$ cat src/rtl/gb_bridge_pkg.sv
// gb_bridge_pkg
//   Shared constants and types for the ghostbus stream bridge:
//   command codes, the write-ack byte, FSM state encoding, byte-counter
//   widths and a saturating counter helper.
package gb_bridge_pkg;

  localparam logic [7:0] CMD_WRITE = 8'h01;
  localparam logic [7:0] CMD_READ  = 8'h02;
  localparam logic [7:0] ACK_BYTE  = 8'hA5;

  // Packet field byte counters: 3 address bytes, 4 data bytes.
  localparam int                BCNT_W    = 2;
  localparam logic [BCNT_W-1:0] ADDR_LAST = 2'd2;
  localparam logic [BCNT_W-1:0] DATA_LAST = 2'd3;

  // Read-latency counter (READ_DELAY up to 15) and response byte counter.
  localparam int WAIT_W = 4;
  localparam int RCNT_W = 3;

  typedef enum logic [2:0] {
    ST_IDLE,
    ST_ADDR,
    ST_DATA,
    ST_WRITE,
    ST_READ,
    ST_WAIT,
    ST_RESP
  } bridge_state_t;

  function automatic logic [7:0] sat_inc8(input logic [7:0] v);
    return (v == 8'hFF) ? v : v + 8'd1;
  endfunction

endpackage

$ cat src/rtl/gb_resp_ser.sv
// gb_resp_ser
//   Response serializer: loads a 32-bit word and emits it MSB byte first
//   on a valid/ready byte stream. len4=1 sends all four bytes, len4=0 sends
//   only the top byte (used for the write ack).
//   Ports:
//     gb_clk, gb_rst_n   clock, async active-low reset
//     load, len4         load strobe and length select (4 bytes / 1 byte)
//     load_data          word to send, MSB byte goes out first
//     out_data/out_valid response byte stream, held while out_ready is low
//     out_ready          downstream accept
//     done               last byte is handshaking this cycle
module gb_resp_ser
  import gb_bridge_pkg::*;
(
  input  logic        gb_clk,
  input  logic        gb_rst_n,
  input  logic        load,
  input  logic        len4,
  input  logic [31:0] load_data,
  output logic [7:0]  out_data,
  output logic        out_valid,
  input  logic        out_ready,
  output logic        done
);

  logic [31:0]       shreg;
  logic [RCNT_W-1:0] remaining;

  // The current byte is always the top of the shift register, so out_data
  // comes straight from a flop and cannot depend on out_ready.
  assign out_data = shreg[31:24];
  assign done     = out_valid & out_ready & (remaining == 3'd1);

  always_ff @(posedge gb_clk or negedge gb_rst_n) begin
    if (!gb_rst_n) begin
      shreg     <= '0;
      remaining <= '0;
      out_valid <= 1'b0;
    end else if (load) begin
      shreg     <= load_data;
      remaining <= len4 ? 3'd4 : 3'd1;
      out_valid <= 1'b1;
    end else if (out_valid && out_ready) begin
      shreg     <= {shreg[23:0], 8'h00};
      remaining <= remaining - 3'd1;
      if (remaining == 3'd1) begin
        out_valid <= 1'b0;
      end
    end
  end

endmodule

$ cat src/rtl/gb_stream_bridge.sv
// gb_stream_bridge
//   Host-side ghostbus master. Parses an 8-bit command stream
//   (cmd, addr[23:0] MSB first, and for writes data[31:0] MSB first),
//   issues exactly one ghostbus strobe per packet and returns read data
//   (4 bytes) or a write ack (0xA5) on the response stream.
//   Ports:
//     gb_clk, gb_rst_n      clock, async active-low reset
//     in_data/in_valid/in_ready     command byte stream
//     out_data/out_valid/out_ready  response byte stream
//     gb_addr, gb_wdata     registered bus address / write data
//     gb_rdata              bus read data, valid READ_DELAY cycles after gb_rstb
//     gb_wen, gb_rstb       one-cycle write / read strobes
//     err_cnt               saturating count of illegal command bytes
module gb_stream_bridge
  import gb_bridge_pkg::*;
#(
  parameter int AW         = 24,
  parameter int DW         = 32,
  parameter int READ_DELAY = 2,
  parameter int ACK_WRITES = 1
) (
  input  logic          gb_clk,
  input  logic          gb_rst_n,
  input  logic [7:0]    in_data,
  input  logic          in_valid,
  output logic          in_ready,
  output logic [7:0]    out_data,
  output logic          out_valid,
  input  logic          out_ready,
  output logic [AW-1:0] gb_addr,
  output logic [DW-1:0] gb_wdata,
  input  logic [DW-1:0] gb_rdata,
  output logic          gb_wen,
  output logic          gb_rstb,
  output logic [7:0]    err_cnt
);

  localparam logic [WAIT_W-1:0] WAIT_LAST = WAIT_W'(READ_DELAY - 1);

  bridge_state_t     state;
  logic [BCNT_W-1:0] byte_cnt;
  logic [WAIT_W-1:0] wait_cnt;
  logic              is_write;

  logic              accept;
  logic              wait_done;
  logic              ser_load;
  logic              ser_len4;
  logic [31:0]       ser_data;
  logic              ser_done;

  assign accept    = in_valid & in_ready;
  assign wait_done = (state == ST_WAIT) && (wait_cnt == WAIT_LAST);

  // The serializer loads on the same edge that leaves WAIT (read data is
  // captured straight into its shift register) or leaves WRITE (ack byte),
  // so the first response byte is valid the very next cycle.
  assign ser_load = wait_done || ((state == ST_WRITE) && (ACK_WRITES != 0));
  assign ser_len4 = (state == ST_WAIT);
  assign ser_data = ser_len4 ? gb_rdata : {ACK_BYTE, 24'h000000};

  // Command FSM. in_ready is registered and set on each transition so it
  // is high exactly in IDLE/ADDR/DATA without any path from in_valid.
  // Address/data are shifted in a byte at a time and otherwise hold.
  always_ff @(posedge gb_clk or negedge gb_rst_n) begin
    if (!gb_rst_n) begin
      state    <= ST_IDLE;
      byte_cnt <= '0;
      wait_cnt <= '0;
      is_write <= 1'b0;
      in_ready <= 1'b0;
      gb_addr  <= '0;
      gb_wdata <= '0;
      gb_wen   <= 1'b0;
      gb_rstb  <= 1'b0;
      err_cnt  <= '0;
    end else begin
      gb_wen  <= 1'b0;
      gb_rstb <= 1'b0;
      case (state)
        ST_IDLE: begin
          in_ready <= 1'b1;
          if (accept) begin
            byte_cnt <= '0;
            if (in_data == CMD_WRITE) begin
              is_write <= 1'b1;
              state    <= ST_ADDR;
            end else if (in_data == CMD_READ) begin
              is_write <= 1'b0;
              state    <= ST_ADDR;
            end else begin
              err_cnt <= sat_inc8(err_cnt);
            end
          end
        end
        ST_ADDR: begin
          if (accept) begin
            gb_addr <= {gb_addr[AW-9:0], in_data};
            if (byte_cnt == ADDR_LAST) begin
              byte_cnt <= '0;
              if (is_write) begin
                state <= ST_DATA;
              end else begin
                state    <= ST_READ;
                gb_rstb  <= 1'b1;
                in_ready <= 1'b0;
              end
            end else begin
              byte_cnt <= byte_cnt + 2'd1;
            end
          end
        end
        ST_DATA: begin
          if (accept) begin
            gb_wdata <= {gb_wdata[DW-9:0], in_data};
            if (byte_cnt == DATA_LAST) begin
              state    <= ST_WRITE;
              gb_wen   <= 1'b1;
              in_ready <= 1'b0;
            end else begin
              byte_cnt <= byte_cnt + 2'd1;
            end
          end
        end
        ST_WRITE: begin
          if (ACK_WRITES != 0) begin
            state <= ST_RESP;
          end else begin
            state    <= ST_IDLE;
            in_ready <= 1'b1;
          end
        end
        ST_READ: begin
          state    <= ST_WAIT;
          wait_cnt <= '0;
        end
        ST_WAIT: begin
          if (wait_done) begin
            state <= ST_RESP;
          end else begin
            wait_cnt <= wait_cnt + 4'd1;
          end
        end
        ST_RESP: begin
          if (ser_done) begin
            state    <= ST_IDLE;
            in_ready <= 1'b1;
          end
        end
        default: begin
          state    <= ST_IDLE;
          in_ready <= 1'b0;
        end
      endcase
    end
  end

  gb_resp_ser u_resp_ser (
    .gb_clk    (gb_clk),
    .gb_rst_n  (gb_rst_n),
    .load      (ser_load),
    .len4      (ser_len4),
    .load_data (ser_data),
    .out_data  (out_data),
    .out_valid (out_valid),
    .out_ready (out_ready),
    .done      (ser_done)
  );

endmodule
$ cat config.mk
export PLATFORM = asap7
export DESIGN_NAME = gb_stream_bridge
export DESIGN_NICKNAME = d
export VERILOG_FILES = /design/src/rtl/gb_bridge_pkg.sv /design/src/rtl/gb_resp_ser.sv /design/src/rtl/gb_stream_bridge.sv
export SDC_FILE = /design/constraint.sdc
export NUM_CORES = 1
export LEC_CHECK = 0
export ABC_AREA = 0
export BUFFER_PORTS_ARGS = -buffer_cell BUFx2_ASAP7_75t_R
export CORE_ASPECT_RATIO = 1.75
export CORE_MARGIN = 1
export CORE_UTILIZATION = 35
export CORNER = BC
export DETAILED_ROUTE_END_ITERATION = 12
export PLACE_DENSITY = 0.55
export SLEW_MARGIN = 30
export SYNTH_ARGS = -nofsm -noshare
export SYNTH_HDL_FRONTEND = slang
export SYNTH_SLANG_ARGS = --single-unit
$ cat constraint.sdc
# times in ps, capacitances in fF
create_clock -name gb_clk -period 530 [get_ports gb_clk]
set_input_delay 106 -clock gb_clk [delete_from_list [all_inputs] [get_ports gb_clk]]
set_output_delay 106 -clock gb_clk [all_outputs]
set_load 5 [all_outputs]
# [Word-level counts from Yosys, hierarchy flattened]
# Index checks and enable logic that the tools add are counted.
[totals] register_bits=113 inputBits=44 output_inout_bits=76
[classes] add_sub_neg=4 n_eq_ne=24 mux=44 bitwise=7 n_reduce_logical=19
[ops] operator="32-bit two-way mux" count=3
[ops] operator="3-bit two-way mux" count=13
[ops] operator="3-bit one-hot mux with 7 select lines" count=1
[ops] operator="2-bit inequality test (second input constant)" count=10
[ops] operator="1-bit two-way mux" count=18
[ops] operator="2-bit two-way mux" count=5
[ops] operator="5-bit AND reduction" count=2
[ops] operator="3-bit == test (second input constant)" count=3
[ops] operator="8-bit by 1-bit adder with 8-bit output (second input constant)" count=1
[ops] operator="8-bit by 1-bit == test with 1-bit output (second input constant)" count=1
[ops] operator="8-bit by 2-bit == test with 1-bit output (second input constant)" count=1
[ops] operator="8-bit == test (second input constant)" count=1
[ops] operator="4-bit one-hot mux with 2 select lines" count=1
[ops] operator="2-bit AND reduction" count=4
[ops] operator="8-bit AND reduction" count=1
[ops] operator="2-bit nonzero test" count=4
[ops] operator="7-bit AND reduction" count=1
[ops] operator="3-bit by 1-bit == test with 1-bit output (second input constant)" count=2
[ops] operator="3-bit by 2-bit == test with 1-bit output (second input constant)" count=2
[ops] operator="2-bit one-hot mux with 3 select lines" count=1
[ops] operator="1-bit one-hot mux with 5 select lines" count=1
[ops] operator="4-bit by 1-bit adder with 4-bit output (second input constant)" count=1
[ops] operator="2-bit == test (second input constant)" count=2
[ops] operator="4-bit by 1-bit == test with 1-bit output (second input constant)" count=1
[ops] operator="other kinds (12)" count=18

# [Logic depth before layout (Yosys ltp)]
# Gate-level depths: netlist (run 1).
[depth] word_depth=5 ltp_mapped=7

# [Modules after synthesis]
# A second synthesis (run 1) with hierarchy kept.
[hier_totals] cells_unflattened=649 hier_area_um2=92.831
[modules_own_cells] mod="gb_stream_bridge" n_inst=1 cells_each=420 area_per_inst_um2=58.160 seq_area_each_um2=29.189
[modules_own_cells] mod="gb_resp_ser" n_inst=1 cells_each=229 area_per_inst_um2=34.671 seq_area_each_um2=13.647

# [Least setup slack after synthesis (run 1)]
# Ideal clock, no wire load.
[synth_timing] path_kind="input-to-reg" start="input port out_ready" end="register state[1]" setup_ps=14.8 t_arrival_ps=222.9 slack_ps=292.3 path_stages=5 path_cell_list="BUFx2 AND5x1 OA211x2 AND3x1 OA211x2"
[synth_via] elab_chain_cells=4
[synth_lines] item="start: declaration" line_no="gb_stream_bridge.sv:29" rtl="input logic out_ready,"
[synth_lines] item="1-bit AND (2 in a row)" line_no="gb_resp_ser.sv:32" rtl="assign done = out_valid & out_ready & (remaining == 3'd1);"
[synth_lines] item="2-bit inequality test (no source line)"
[synth_lines] item="8-bit AND reduction (no source line)"
[synth_lines] item="end signal: assignment" line_no="gb_stream_bridge.sv:67" rtl="state <= ST_IDLE;"
[synth_lines] item="end signal: assignment" line_no="gb_stream_bridge.sv:87" rtl="state <= ST_ADDR;"
[synth_lines] item="end signal: assignment" line_no="gb_stream_bridge.sv:90" rtl="state <= ST_ADDR;"
[synth_lines] item="end: declaration" line_no="gb_stream_bridge.sv:40" rtl="bridge_state_t state;"
# Every way passes these cells.
# A chain may end at the register's enable or synchronous reset.

# [Worst setup path after layout (run 1)]
[layout_timing] start="register state[1]" end="register gb_wdata[28]"
[layout_via] elab_chain_cells=2
[layout_lines] item="3-bit by 2-bit == test with 1-bit output" line_no="gb_stream_bridge.sv:80" rtl="case (state)"
[layout_lines] item="2-bit AND reduction (no source line)"
[layout_lines] item="end signal: assignment" line_no="gb_stream_bridge.sv:115" rtl="gb_wdata <= {gb_wdata[DW-9:0], in_data};"
[layout_lines] item="end: declaration" line_no="gb_stream_bridge.sv:31" rtl="output logic [DW-1:0] gb_wdata,"
# Every way passes these cells.

==> results of run 1 <==
[layout by cell type (no fill, tap or decap), types with 3 or more instances in the layout]
cell	n
AND3x1	22
OA211x2	5
AOI21x1	3
BUFx6f	3
AO21x1	69
BUFx8	4
OR4x1	10
TIEHIx1	113
BUFx12	3
OAI21x1	9
BUFx10	16
XNOR2x2	6
NOR2x1	5
OR2x2	3
INVx1	97
OR3x1	12
DFFASRHQNx1	113
OR3x2	3
AO32x1	35
AND2x2	5
BUFx2	124
NAND2x1	47
OA21x2	46
[flip-flops by register name, summed over array words and instances (netlist names)]
signal / cells
byte_cnt: 2
gb_addr: 24
u_resp_ser.out_valid: 1
gb_wdata: 32
gb_rstb: 1
gb_wen: 1
u_resp_ser.shreg: 32
wait_cnt: 4
in_ready: 1
u_resp_ser.remaining: 3
is_write: 1
err_cnt: 8
state: 3
[cell type report]
class,count,area share (%)
clock buffer,29,5.112
clock inverter,2,0.1597
inverter,99,4.371
multi-input combinational,295,29.36
sequential,113,42.67
tap,146,4.240
tie,113,4.923
timing repair buffer,123,9.164
[power by group through the flow]
| stage | Clock (mW) | Combinational, mW | Sequential (mW) |
|---|---|---|---|
| detailed placement | 0 | 0.929 | 0.616 |
| CTS | 0.399 | 0.933 | 0.611 |
| global placement | 0 | 0.921 | 0.615 |
| global route | 0.410 | 0.970 | 0.618 |
| floorplan | 0 | 0.785 | 0.596 |
| finish | 0.393 | 0.927 | 0.609 |
[cells by family after synthesis]
family                 synth area share [%]
other                               0.05453
AND/OR/NAND/NOR                       13.54
buffers and inverters                 9.796
XOR/XNOR                              1.636
AO/OA/AOI/OAI                         21.57
flip-flops                            53.40
[routing by layer]
layer	vias to the layer above	share of wire, %	track usage [%]
M7	-	0	0
M6	0	0	0
M5	0	3.1	2.375
M4	56	8.8	2.815
M3	323	51	15.32
M2	3201	37	15.79
M1	2150	-	-
[per-stage QoR]
stage	hold slack (ps)	cell area [um^2]	utilization, %
after CTS	40.52	100.1	44.58
after global placement	39.55	94.81	42.22
final	40.35	100.4	44.71
after detailed placement	40.19	94.81	42.22
after global routing	41.59	100.4	44.71
after floorplan	37.88	85.12	-
[path summary, 6_finish.rpt]
path	startpoint	endpoint	slack (ps)	depth (start not counted)
worst min-delay path	err_cnt[7]	err_cnt[7]	40	1
min in group asynchronous	gb_rst_n	u_resp_ser.shreg[30]	67	1
max in group asynchronous	gb_rst_n	u_resp_ser.shreg[23]	345	2
worst min register to register	err_cnt[7]	err_cnt[7]	40	1
worst max-delay path	state[1]	gb_wdata[28]	210	4
worst max register to register	state[1]	gb_wdata[28]	210	4
==> results by group, run 1 <==
Synth
  • YS warnings: 1
  • Async set-or-reset flop fraction in the synthesized netlist: 100.0%
  • Cell Area, Synth: roughly 80 um^2
  • Cells after Synth: 550
  • Cell taking the most area after synthesis: DFFASRHQNx1
  • Top cells by count, synth: DFFASRHQNx1 (113), INVx1 (97), AO21x1 (69)
  • Yosys top cell area share: a little over half
  • Post-synth top flop: DFFASRHQNx1
  • Cell with the most instances after synthesis: DFFASRHQNx1
  • Main area contributors after synthesis: DFFASRHQNx1 (53%), AO21x1 (7.5%), OA21x2 (5.9%)
  • Synth unique cells: 34
  • Seq cells post-synth: about 110
  • Seq/Total Area, Yosys: 53.40%
  • Synth Area per Inst: 0.1459 um^2

Power and ir drop
  • Part of the power in registers: 31.6%
  • Switch share: around 39%
  • Clock share of power: approximately 20%
  • Pleak: ~45 nW
  • Sw Pwr: ~760 uW
  • Comb pwr share: 48.0%
  • Tot Pwr: about 1.9 mW
  • Cell Pwr Density: ~19,000 nW/um^2
  • Worst VDD drop: around 3300 uV
  • P_int: 1.174 mW

STA
  • RSZ-0062 raised after global routing: no
  • Final Setup Violations: 0
  • Final worst slack: 209.6 ps
  • Clock skew: 3.436 ps
  • Period utilization: between 60 and 70%
  • Setup TNS: 0 ps
  • Max Slew Vio Count: 0
  • Relative slew margins: roughly 43%
  • Final hold violations: 0
  • Fin crit period: between 300 and 400 ps
  • Worst Tran Pin Value: 183.7 ps
  • Fmax: 3.121 GHz

Run
  • Max-cap violation count: 0

Floorplanning
  • Row cnt: 73
  • Die Ht: 22.03 um
  • Initial core utilization: 35.72%
  • Die ar.: a little under 300 um^2
  • Die width: roughly 13 um
  • Ports: between 100 and 150
  • Placeable core area: 224.6 um^2

Detailed routing
  • DRC Markers: 0
  • Number of DRC markers in iteration 0: between 100 and 150
  • Via-to-Cell Ratio: approximately 6.2
  • ANT nets after route: 0
  • M3 routed WL: around 900 um
  • Vias: approximately 5,700
  • WL final: 1759 um
  • M2 wire length: approximately 640 um
  • WL/cell: around 1.9 um
  • First-pass DRT Iterations: 3
  • DR WL M4: about 160 um

Critical path
  • Crit path required time: 575 ps
  • Top cell family by delay on the critical path: simple AND/OR/NAND/NOR gates
  • WP buf/inv: 1
  • CP Cell Sequence: INVx1 -> AND2x2 -> NAND2x1 -> OA21x2
  • Setup crit end kind: register
  • Worst EP arrival: roughly 370 ps
  • Slowest CP cell: NAND2x1
  • Crit start category: register
  • Setup CP Type: register to register
  • Largest stage delay, worst path: just under 100 ps
  • Crit path max fanout: 35

Placement
  • Routability Congestion: 0.5573
  • Placed insts: 887
  • Port-buffer cells: 119
  • Hpwl dp: about 1200 um
  • DP Worst Slack: 205.0 ps

Clocking
  • Root Buffer: BUFx4
  • TritonCTS clock tree: done
  • Worst-path clk slew: between 10 and 15 ps
  • Setup Buffers After CTS: 0
  • Clk buf depth: 2
  • Worst-skew pair later-pin latency: approximately 61 ps
  • Num CTS Buffers: 17
  • CTS Hold Buffers Added: 0
  • CTS sink cnt: between 100 and 150
  • H-tree levels: 4
  • Resized cells post-CTS: 0

Layout
  • Multi-input logic area: ~29 um^2
  • Fin cells: 920
  • Layout Nets: between 800 and 900
  • ANT cells: 0
  • Fill cells: 1,141
  • Layout area overhead: 25.15%
  • Register area: between 40 and 50 um^2
  • Share of cells above drive strength 1: 29.20%

Global routing
  • First-pass GRT wire length: 2795 um
  • Total GRT Usage: approximately 7.4%
  • Number of global-route vias before repair: about 5,500
  • Largest net degree at the start of global routing: a little over 70
  • Grt ovf: 0

Hold path
  • Worst Hold Class: register to register

Run status
  • Status: complete, no violations
Power figures use the tool's default switching activity.
==> inputs of run 2 (changes only) <==
Settings changed: PLACE_DENSITY 0.55 to 0.57.
Clock period 530 ps to 280 ps, I/O delays scaled along.
==> run 2 against run 1 <==
  * Final area is 0.74% higher
  * Routed wire length is 3.7% higher
  * First-iteration DRC count is 17% lower
  * Sequential power rose by 87%
  * Core utilization grew 0.33 points
  * Clock-buffer cell count is 7 lower
  * Sequential share of layout area fell by 0.31 points
  * Non-clock buffer count up 8
  * Largest cell class unchanged
  * Largest power group unchanged
==> results by group, run 2 (synthesis results as in run 1) <==
Critical path
  • Setup crit end kind: register
  • R2R depth: 3 (-1)
  • Crit start category: register
  • Crit path max fanout: 38 (+8.6%)
  • Reg2reg setup slack: 46 ps (-164 ps)
  • R2r endpoint: u_resp_ser.shreg[3]
  • Worst r2r src: state[0]
  • Crit path required time: 334 ps (-241 ps)
  • Setup CP Type: register to register
  • Worst EP arrival: 288 ps (-77 ps)

Floorplanning
  • Placeable core area: 224.6 um^2 (unchanged)
  • Die Ht: 22.03 um (unchanged)
  • Ports: 120 (unchanged)
  • Die width: 13.44 um (unchanged)
  • Initial core utilization: 35.72% (unchanged)
  • Row cnt: 73 (unchanged)
  • Die ar.: 296.1 um^2 (unchanged)

Global routing
  • Largest net degree at the start of global routing: 51 (-29%)
  • Number of global-route vias before repair: 5,490 (+0.62%)
  • Grt ovf: 0 (unchanged)
  • Total GRT Usage: 7.630% (+0.21 points)
  • First-pass GRT wire length: 2872 um (+2.8%)

Clocking
  • Num CTS Buffers: 17 (unchanged)
  • CTS sink cnt: 113 (unchanged)
  • TritonCTS clock tree: done
  • Root Buffer: BUFx4
  • Setup Buffers After CTS: 0 (unchanged)
  • CTS Hold Buffers Added: 0 (unchanged)
  • Worst-skew pair later-pin latency: 62 ps (about the same)
  • Worst-path clk slew: 11 ps (about the same)
  • Resized cells post-CTS: 0 (unchanged)
  • Clk buf depth: 2 (unchanged)
  • H-tree levels: 4 (unchanged)

STA
  • Clock skew: 3.861 ps (+0.4250 ps)
  • Period utilization: 83.55% (+23 points)
  • Max Slew Vio Count: 0 (unchanged)
  • Fin crit period: 233.9 ps (-86.42 ps)
  • Fmax: 4.274 GHz (+37%)
  • Final Setup Violations: 0 (unchanged)
  • Worst Tran Pin Value: 122.6 ps (-61.11 ps)
  • Relative slew margins: 61.68% (+19 points)
  • RSZ-0062 raised after global routing: no
  • Setup TNS: 0 ps (unchanged)
  • Final hold violations: 0 (unchanged)

Power and ir drop
  • Cell Pwr Density: 36,240 nW/um^2 (+89%)
  • Tot Pwr: 3.665 mW (+90%)
  • P_int: 2.193 mW (+87%)
  • Worst VDD drop: 7877 uV (+140%)
  • Sw Pwr: 1.473 mW (+95%)
  • Switch share: 40.18% (+1.0 points)
  • Comb pwr share: 48.7% (+0.7 points)
  • Pleak: 45.29 nW (+1.6%)
  • Part of the power in registers: 31.2% (-0.4 points)
  • Clock share of power: 20.2% (-0.2 points)

Placement
  • Hpwl dp: 1326 um (+6.2%)
  • Port-buffer cells: 119 (unchanged)
  • Placed insts: 897 (+1.1%)
  • Routability Congestion: 0.5561 (-0.22%)

Layout
  • Fill cells: 1,168 (+2.4%)
  • Share of cells above drive strength 1: 30.01% (+0.81 points)
  • Fin cells: 929 (+0.98%)
  • Layout area overhead: 26.08%
  • Most common library cell in the layout ignoring fill and taps: BUFx2
  • Layout Nets: 814 (+0.99%)
  • Most frequent cells in the layout: BUFx2 (119), DFFASRHQNx1 (113), TIEHIx1 (113)
  • Biggest regs: gb_wdata (32), u_resp_ser.shreg (32), gb_addr (24)
  • ANT cells: 0 (unchanged)

Detailed routing
  • WL final: 1824 um (+3.7%)
  • WL/cell: 1.963 um (+2.7%)
  • Vias: 5,776 (+0.80%)
  • Via-to-Cell Ratio: 6.217 (-0.17%)
  • Number of DRC markers in iteration 0: 105 (-17%)
  • DRC Markers: 0 (unchanged)
  • ANT nets after route: 0 (unchanged)
  • First-pass DRT Iterations: 4 (+1)

Hold path
  • Hold_sp: gb_rdata[7]
  • Hold path depth: 2 (+1)
  • WHS Endpoint: u_resp_ser.shreg[7]
  • Worst Hold Class: input port to register

Run
  • Max-cap violation count: 0 (unchanged)

Run status
  • Status: complete, no violations
[run 2: cell type report]
cell class	count	area (um^2)	share of cell area, %
clock buffers	22	4.418	4.368
clock inverters	10	0.8602	0.8505
inverters	99	4.389	4.339
multi-input cells	295	29.48	29.15
flip-flops and latches	113	42.84	42.35
well taps	146	4.257	4.209
tie cells	113	4.943	4.887
repair buffers	131	9.958	9.846
[run 2: power by group through the flow]
| stage | clock (mW) | combinational, mW | sequential [mW] |
|---|---|---|---|
| 6_report | 0.739 | 1.78 | 1.14 |
| 5_1_grt | 0.769 | 1.86 | 1.16 |
| 4_1_cts | 0.750 | 1.80 | 1.15 |
| 3_5_place_dp | 0 | 1.79 | 1.16 |
| 3_3_place_gp | 0 | 1.77 | 1.15 |
| 2_1_floorplan | 0 | 1.49 | 1.13 |
[run 2: per-stage QoR]
stage | utilization (%) | hold WS, ps | worst slack, ps | instance area [um^2]
6_report | 45.04 | 5.709 | 46.05 | 101.1
3_3_place_gp | 42.69 | 39.38 | 56.93 | 95.86
3_5_place_dp | 42.69 | 40.10 | 53.77 | 95.86
5_1_grt | 45.04 | 1.973 | 40.03 | 101.1
2_1_floorplan | - | 37.88 | 90.08 | 85.12
4_1_cts | 45.04 | 3.300 | 50.95 | 101.1
[run 2: layer usage]
metal  global-route usage (%)  share of wire, %  vias up  wire, um
M7                          0                 0        -         0
M6                          0                 0        0         0
M5                      2.251               2.9        0        53
M4                      2.842               8.1       53       148
M3                      16.49                53      297       961
M2                      15.55                36     3258       660
M1                          -                 -     2168         -
[run 2: how the worst max path moves through the flow]
stage | start | end | slack, ps | depth (start not counted)
after floorplan | state[1] | u_resp_ser.shreg[10] | 90 | 6
after global placement | in_valid | gb_wdata[29] | 57 | 5
after detailed placement | in_valid | gb_wdata[21] | 54 | 5
after CTS | state[0] | u_resp_ser.shreg[24] | 51 | 4
after global routing | state[0] | u_resp_ser.shreg[1] | 40 | 3
final | state[0] | u_resp_ser.shreg[3] | 46 | 3
[run 2: worst max-delay path, cell delays in order (launching register included)]
cell and delay [ps]:
DFFASRHQNx1 71, OR3x2 45, OA21x2 54, AO32x1 39
==> inputs of run 3 (changes only) <==
Settings changed: ABC_AREA 0 to 1, PLACE_DENSITY 0.57 to 0.55.
Clock period 280 ps to 230 ps, I/O delays scaled along.
==> run 3 against run 2 <==
  * Flip-flop and latch count did not move
  * Maximum frequency rose by 9.4%
  * Via count rose by 4.3%
  * Combinational power rose by 22%
  * Sequential share of layout area fell by 3.9 points
  * Area after synthesis rose by 8.2%
  * Routed wire length rose by 2.0%
  * Critical path type unchanged
  * Largest power group unchanged
==> results by group, run 3 <==
Clocking
  • Resized cells post-CTS: 0 (unchanged)
  • CTS Hold Buffers Added: 39 (+39)
  • Worst-path clk slew: 10 ps (about the same)
  • H-tree levels: 4 (unchanged)
  • Clk buf depth: 2 (unchanged)
  • Root Buffer: BUFx4
  • Setup Buffers After CTS: 0 (unchanged)
  • Worst-skew pair later-pin latency: 64 ps (+2 ps)
  • CTS sink cnt: 113 (unchanged)
  • Num CTS Buffers: 17 (unchanged)
  • TritonCTS clock tree: done

Synth
  • Yosys top cell area share: 49.34% (-4.1 points)
  • Post-synth top flop: DFFASRHQNx1
  • Cell taking the most area after synthesis: DFFASRHQNx1
  • Synth Area per Inst: 0.1449 um^2 (-0.64%)
  • Cells after Synth: 599 (+8.9%)
  • Async set-or-reset flop fraction in the synthesized netlist: 100.0% (unchanged)
  • Top cells by count, synth: DFFASRHQNx1 (113), INVx1 (102), NOR2x1 (76)
  • Seq cells post-synth: 113 (unchanged)
  • Main area contributors after synthesis: DFFASRHQNx1 (49%), NOR2x1 (7.7%), AO21x1 (7.3%)
  • Synth unique cells: 39 (+15%)
  • YS warnings: 1 (unchanged)
  • Cell Area, Synth: 86.81 um^2 (+8.2%)
  • Cell with the most instances after synthesis: DFFASRHQNx1
  • Seq/Total Area, Yosys: 49.34% (-4.1 points)

Power and ir drop
  • Worst VDD drop: 7477 uV (-5.1%)
  • Pleak: 53.64 nW (+18%)
  • Cell Pwr Density: 39,350 nW/um^2 (+8.6%)

Critical path
  • Setup crit end kind: register
  • Setup CP Type: register to register
  • Worst EP arrival: 259 ps (-29 ps)
  • Crit path required time: 276 ps (-59 ps)
  • Crit path max fanout: 7 (-82%)
  • Crit path from: err_cnt[0]
  • Crit start category: register
  • Worst r2r src: err_cnt[0]

Detailed routing
  • Highest routed layer: M5
  • DR WL M4: 137 um (-7.4%)
  • WL final: 1860 um (+2.0%)
  • ANT nets after route: 0 (unchanged)
  • Number of DRC markers in iteration 0: 146 (+39%)
  • Vias: 6,027 (+4.3%)
  • WL/cell: 1.794 um (-8.6%)
  • Via-to-Cell Ratio: 5.812 (-6.5%)
  • First-pass DRT Iterations: 4 (unchanged)
  • M2 wire length: 680 um (+3.0%)
  • DRC Markers: 0 (unchanged)
  • M3 routed WL: 983 um (+2.3%)

Placement
  • Routability Congestion: 0.5523 (-0.68%)
  • Port-buffer cells: 119 (unchanged)
  • Hpwl dp: 1400 um (+5.6%)

Layout
  • Layout Utilization: 45.85% (+0.82 points)
  • Share of cells above drive strength 1: 29.49% (-0.52 points)
  • Layout area overhead: 28.18%
  • Most frequent cells in the layout: BUFx2 (162), DFFASRHQNx1 (113), TIEHIx1 (113)
  • ANT cells: 0 (unchanged)
  • Biggest regs: gb_wdata (32), u_resp_ser.shreg (32), gb_addr (24)
  • Fill cells: 1,297 (+11%)
  • Most common library cell in the layout ignoring fill and taps: BUFx2
  • Layout Nets: 916 (+13%)

Global routing
  • Total GRT Usage: 7.527% (-0.10 points)
  • Grt ovf: 0 (unchanged)
  • Number of global-route vias before repair: 5,895 (+7.4%)
  • First-pass GRT wire length: 3029 um (+5.5%)
  • Largest net degree at the start of global routing: 45 (-12%)

Floorplanning
  • Die Ht: 22.83 um (+3.7%)
  • Placeable core area: 242.7 um^2 (+8.1%)
  • Die ar.: 317.5 um^2 (+7.2%)
  • Die width: 13.91 um (+3.4%)
  • Ports: 120 (unchanged)
  • Initial core utilization: 35.77% (+0.052 points)
  • Row cnt: 76 (+4.1%)

STA
  • Fin crit period: 213.8 ps (-20.16 ps)
  • RSZ-0062 raised after global routing: no
  • Clock skew: 5.750 ps (+1.889 ps)
  • Fmax: 4.678 GHz (+9.4%)
  • Setup TNS: 0 ps (unchanged)
  • Relative slew margins: 76.29% (+15 points)
  • Final hold violations: 0 (unchanged)
  • Max Slew Vio Count: 0 (unchanged)
  • Period utilization: 92.95% (+9.4 points)
  • Final Setup Violations: 0 (unchanged)
  • Worst Tran Pin Value: 75.89 ps (-46.74 ps)

Run status
  • Status: complete, no violations

Run
  • Max-cap violation count: 0 (unchanged)

Hold path
  • Worst Hold Class: input port to async pin
run 3: cell types whose count changed in the layout (fill, tap and decap cells not counted), moves of 11 or more:
cell	change
NAND2x1	-15
BUFx2	+43
AO32x1	-24
AND3x1	+15
OR3x1	-11
OAI21x1	+16
NOR2x1	+71
OA21x2	-44
AOI22x1	+14
run 3: power breakdown:
part / internal (mW) / leakage, nW / switching, mW
combinational: 0.801 / 36.5 / 1.37
clock: 0.607 / 4.97 / 0.324
sequential: 1.08 / 12.2 / 0.198
total: 2.49 / 53.6 / 1.89
run 3: cell families after synthesis:
group,Yosys count,synth area share [%]
and+or+nand+nor,182,20.44
buffers and inverters,150,10.80
AOI/OAI and AO/OA,143,17.52
DFF,113,49.34
xor gates and xnor gates,10,1.847
other,1,0.05039
run 3: final timing paths:
| path | slack (ps) | depth (start not counted) | end |
|---|---|---|---|
| min in group gb_clk | 4 | 2 | gb_addr[1] |
| max | 16 | 9 | err_cnt[4] |
| min reg2reg | 38 | 1 | u_resp_ser.shreg[31] |
| max in group asynchronous | 163 | 3 | u_resp_ser.remaining[2] |
| max reg2reg | 16 | 9 | err_cnt[4] |
| min | 4 | 2 | err_cnt[2] |
run 3: cell type report:
type | instances | area [um^2] | area share, %
sequential | 113 | 42.84 | 38.50
multi-input combinational | 335 | 34.55 | 31.05
timing repair buffer | 180 | 13.84 | 12.43
inverter | 112 | 5.263 | 4.730
tie | 113 | 4.943 | 4.442
clock buffer | 26 | 4.928 | 4.429
tap | 152 | 4.432 | 3.983
clock inverter | 6 | 0.4811 | 0.4324
run 3: metal layers:
metal / vias up / GRT usage [%]
M5: 0 / 2.844
M7: - / 0
M3: 279 / 15.97
M4: 55 / 2.887
M2: 3360 / 15.04
M6: 0 / 0
M1: 2333 / -
run 3: worst max-delay path: stages, from the launching register on:
cell	delay, ps
DFFASRHQNx1	48
NOR2x1	19
NAND2x1	19
NOR2x1	18
NAND2x2	17
NOR2x1	11
NOR2x1	28
BUFx6f	22
NAND2x1	8
OAI21x1	6
run 3: per-stage QoR:
step	hold slack [ps]	instances	worst slack, ps	instance area (um^2)	total power, mW
2_1_floorplan	29.10	711	39.32	91.71	3.087
3_3_place_gp	38.05	965	21.45	102.9	3.460
3_5_place_dp	38.15	965	19.15	102.9	3.463
4_1_cts	0.5864	1036	15.61	111.2	4.416
5_1_grt	0.1828	1037	6.784	111.3	4.541
6_report	3.611	1037	16.21	111.3	4.378
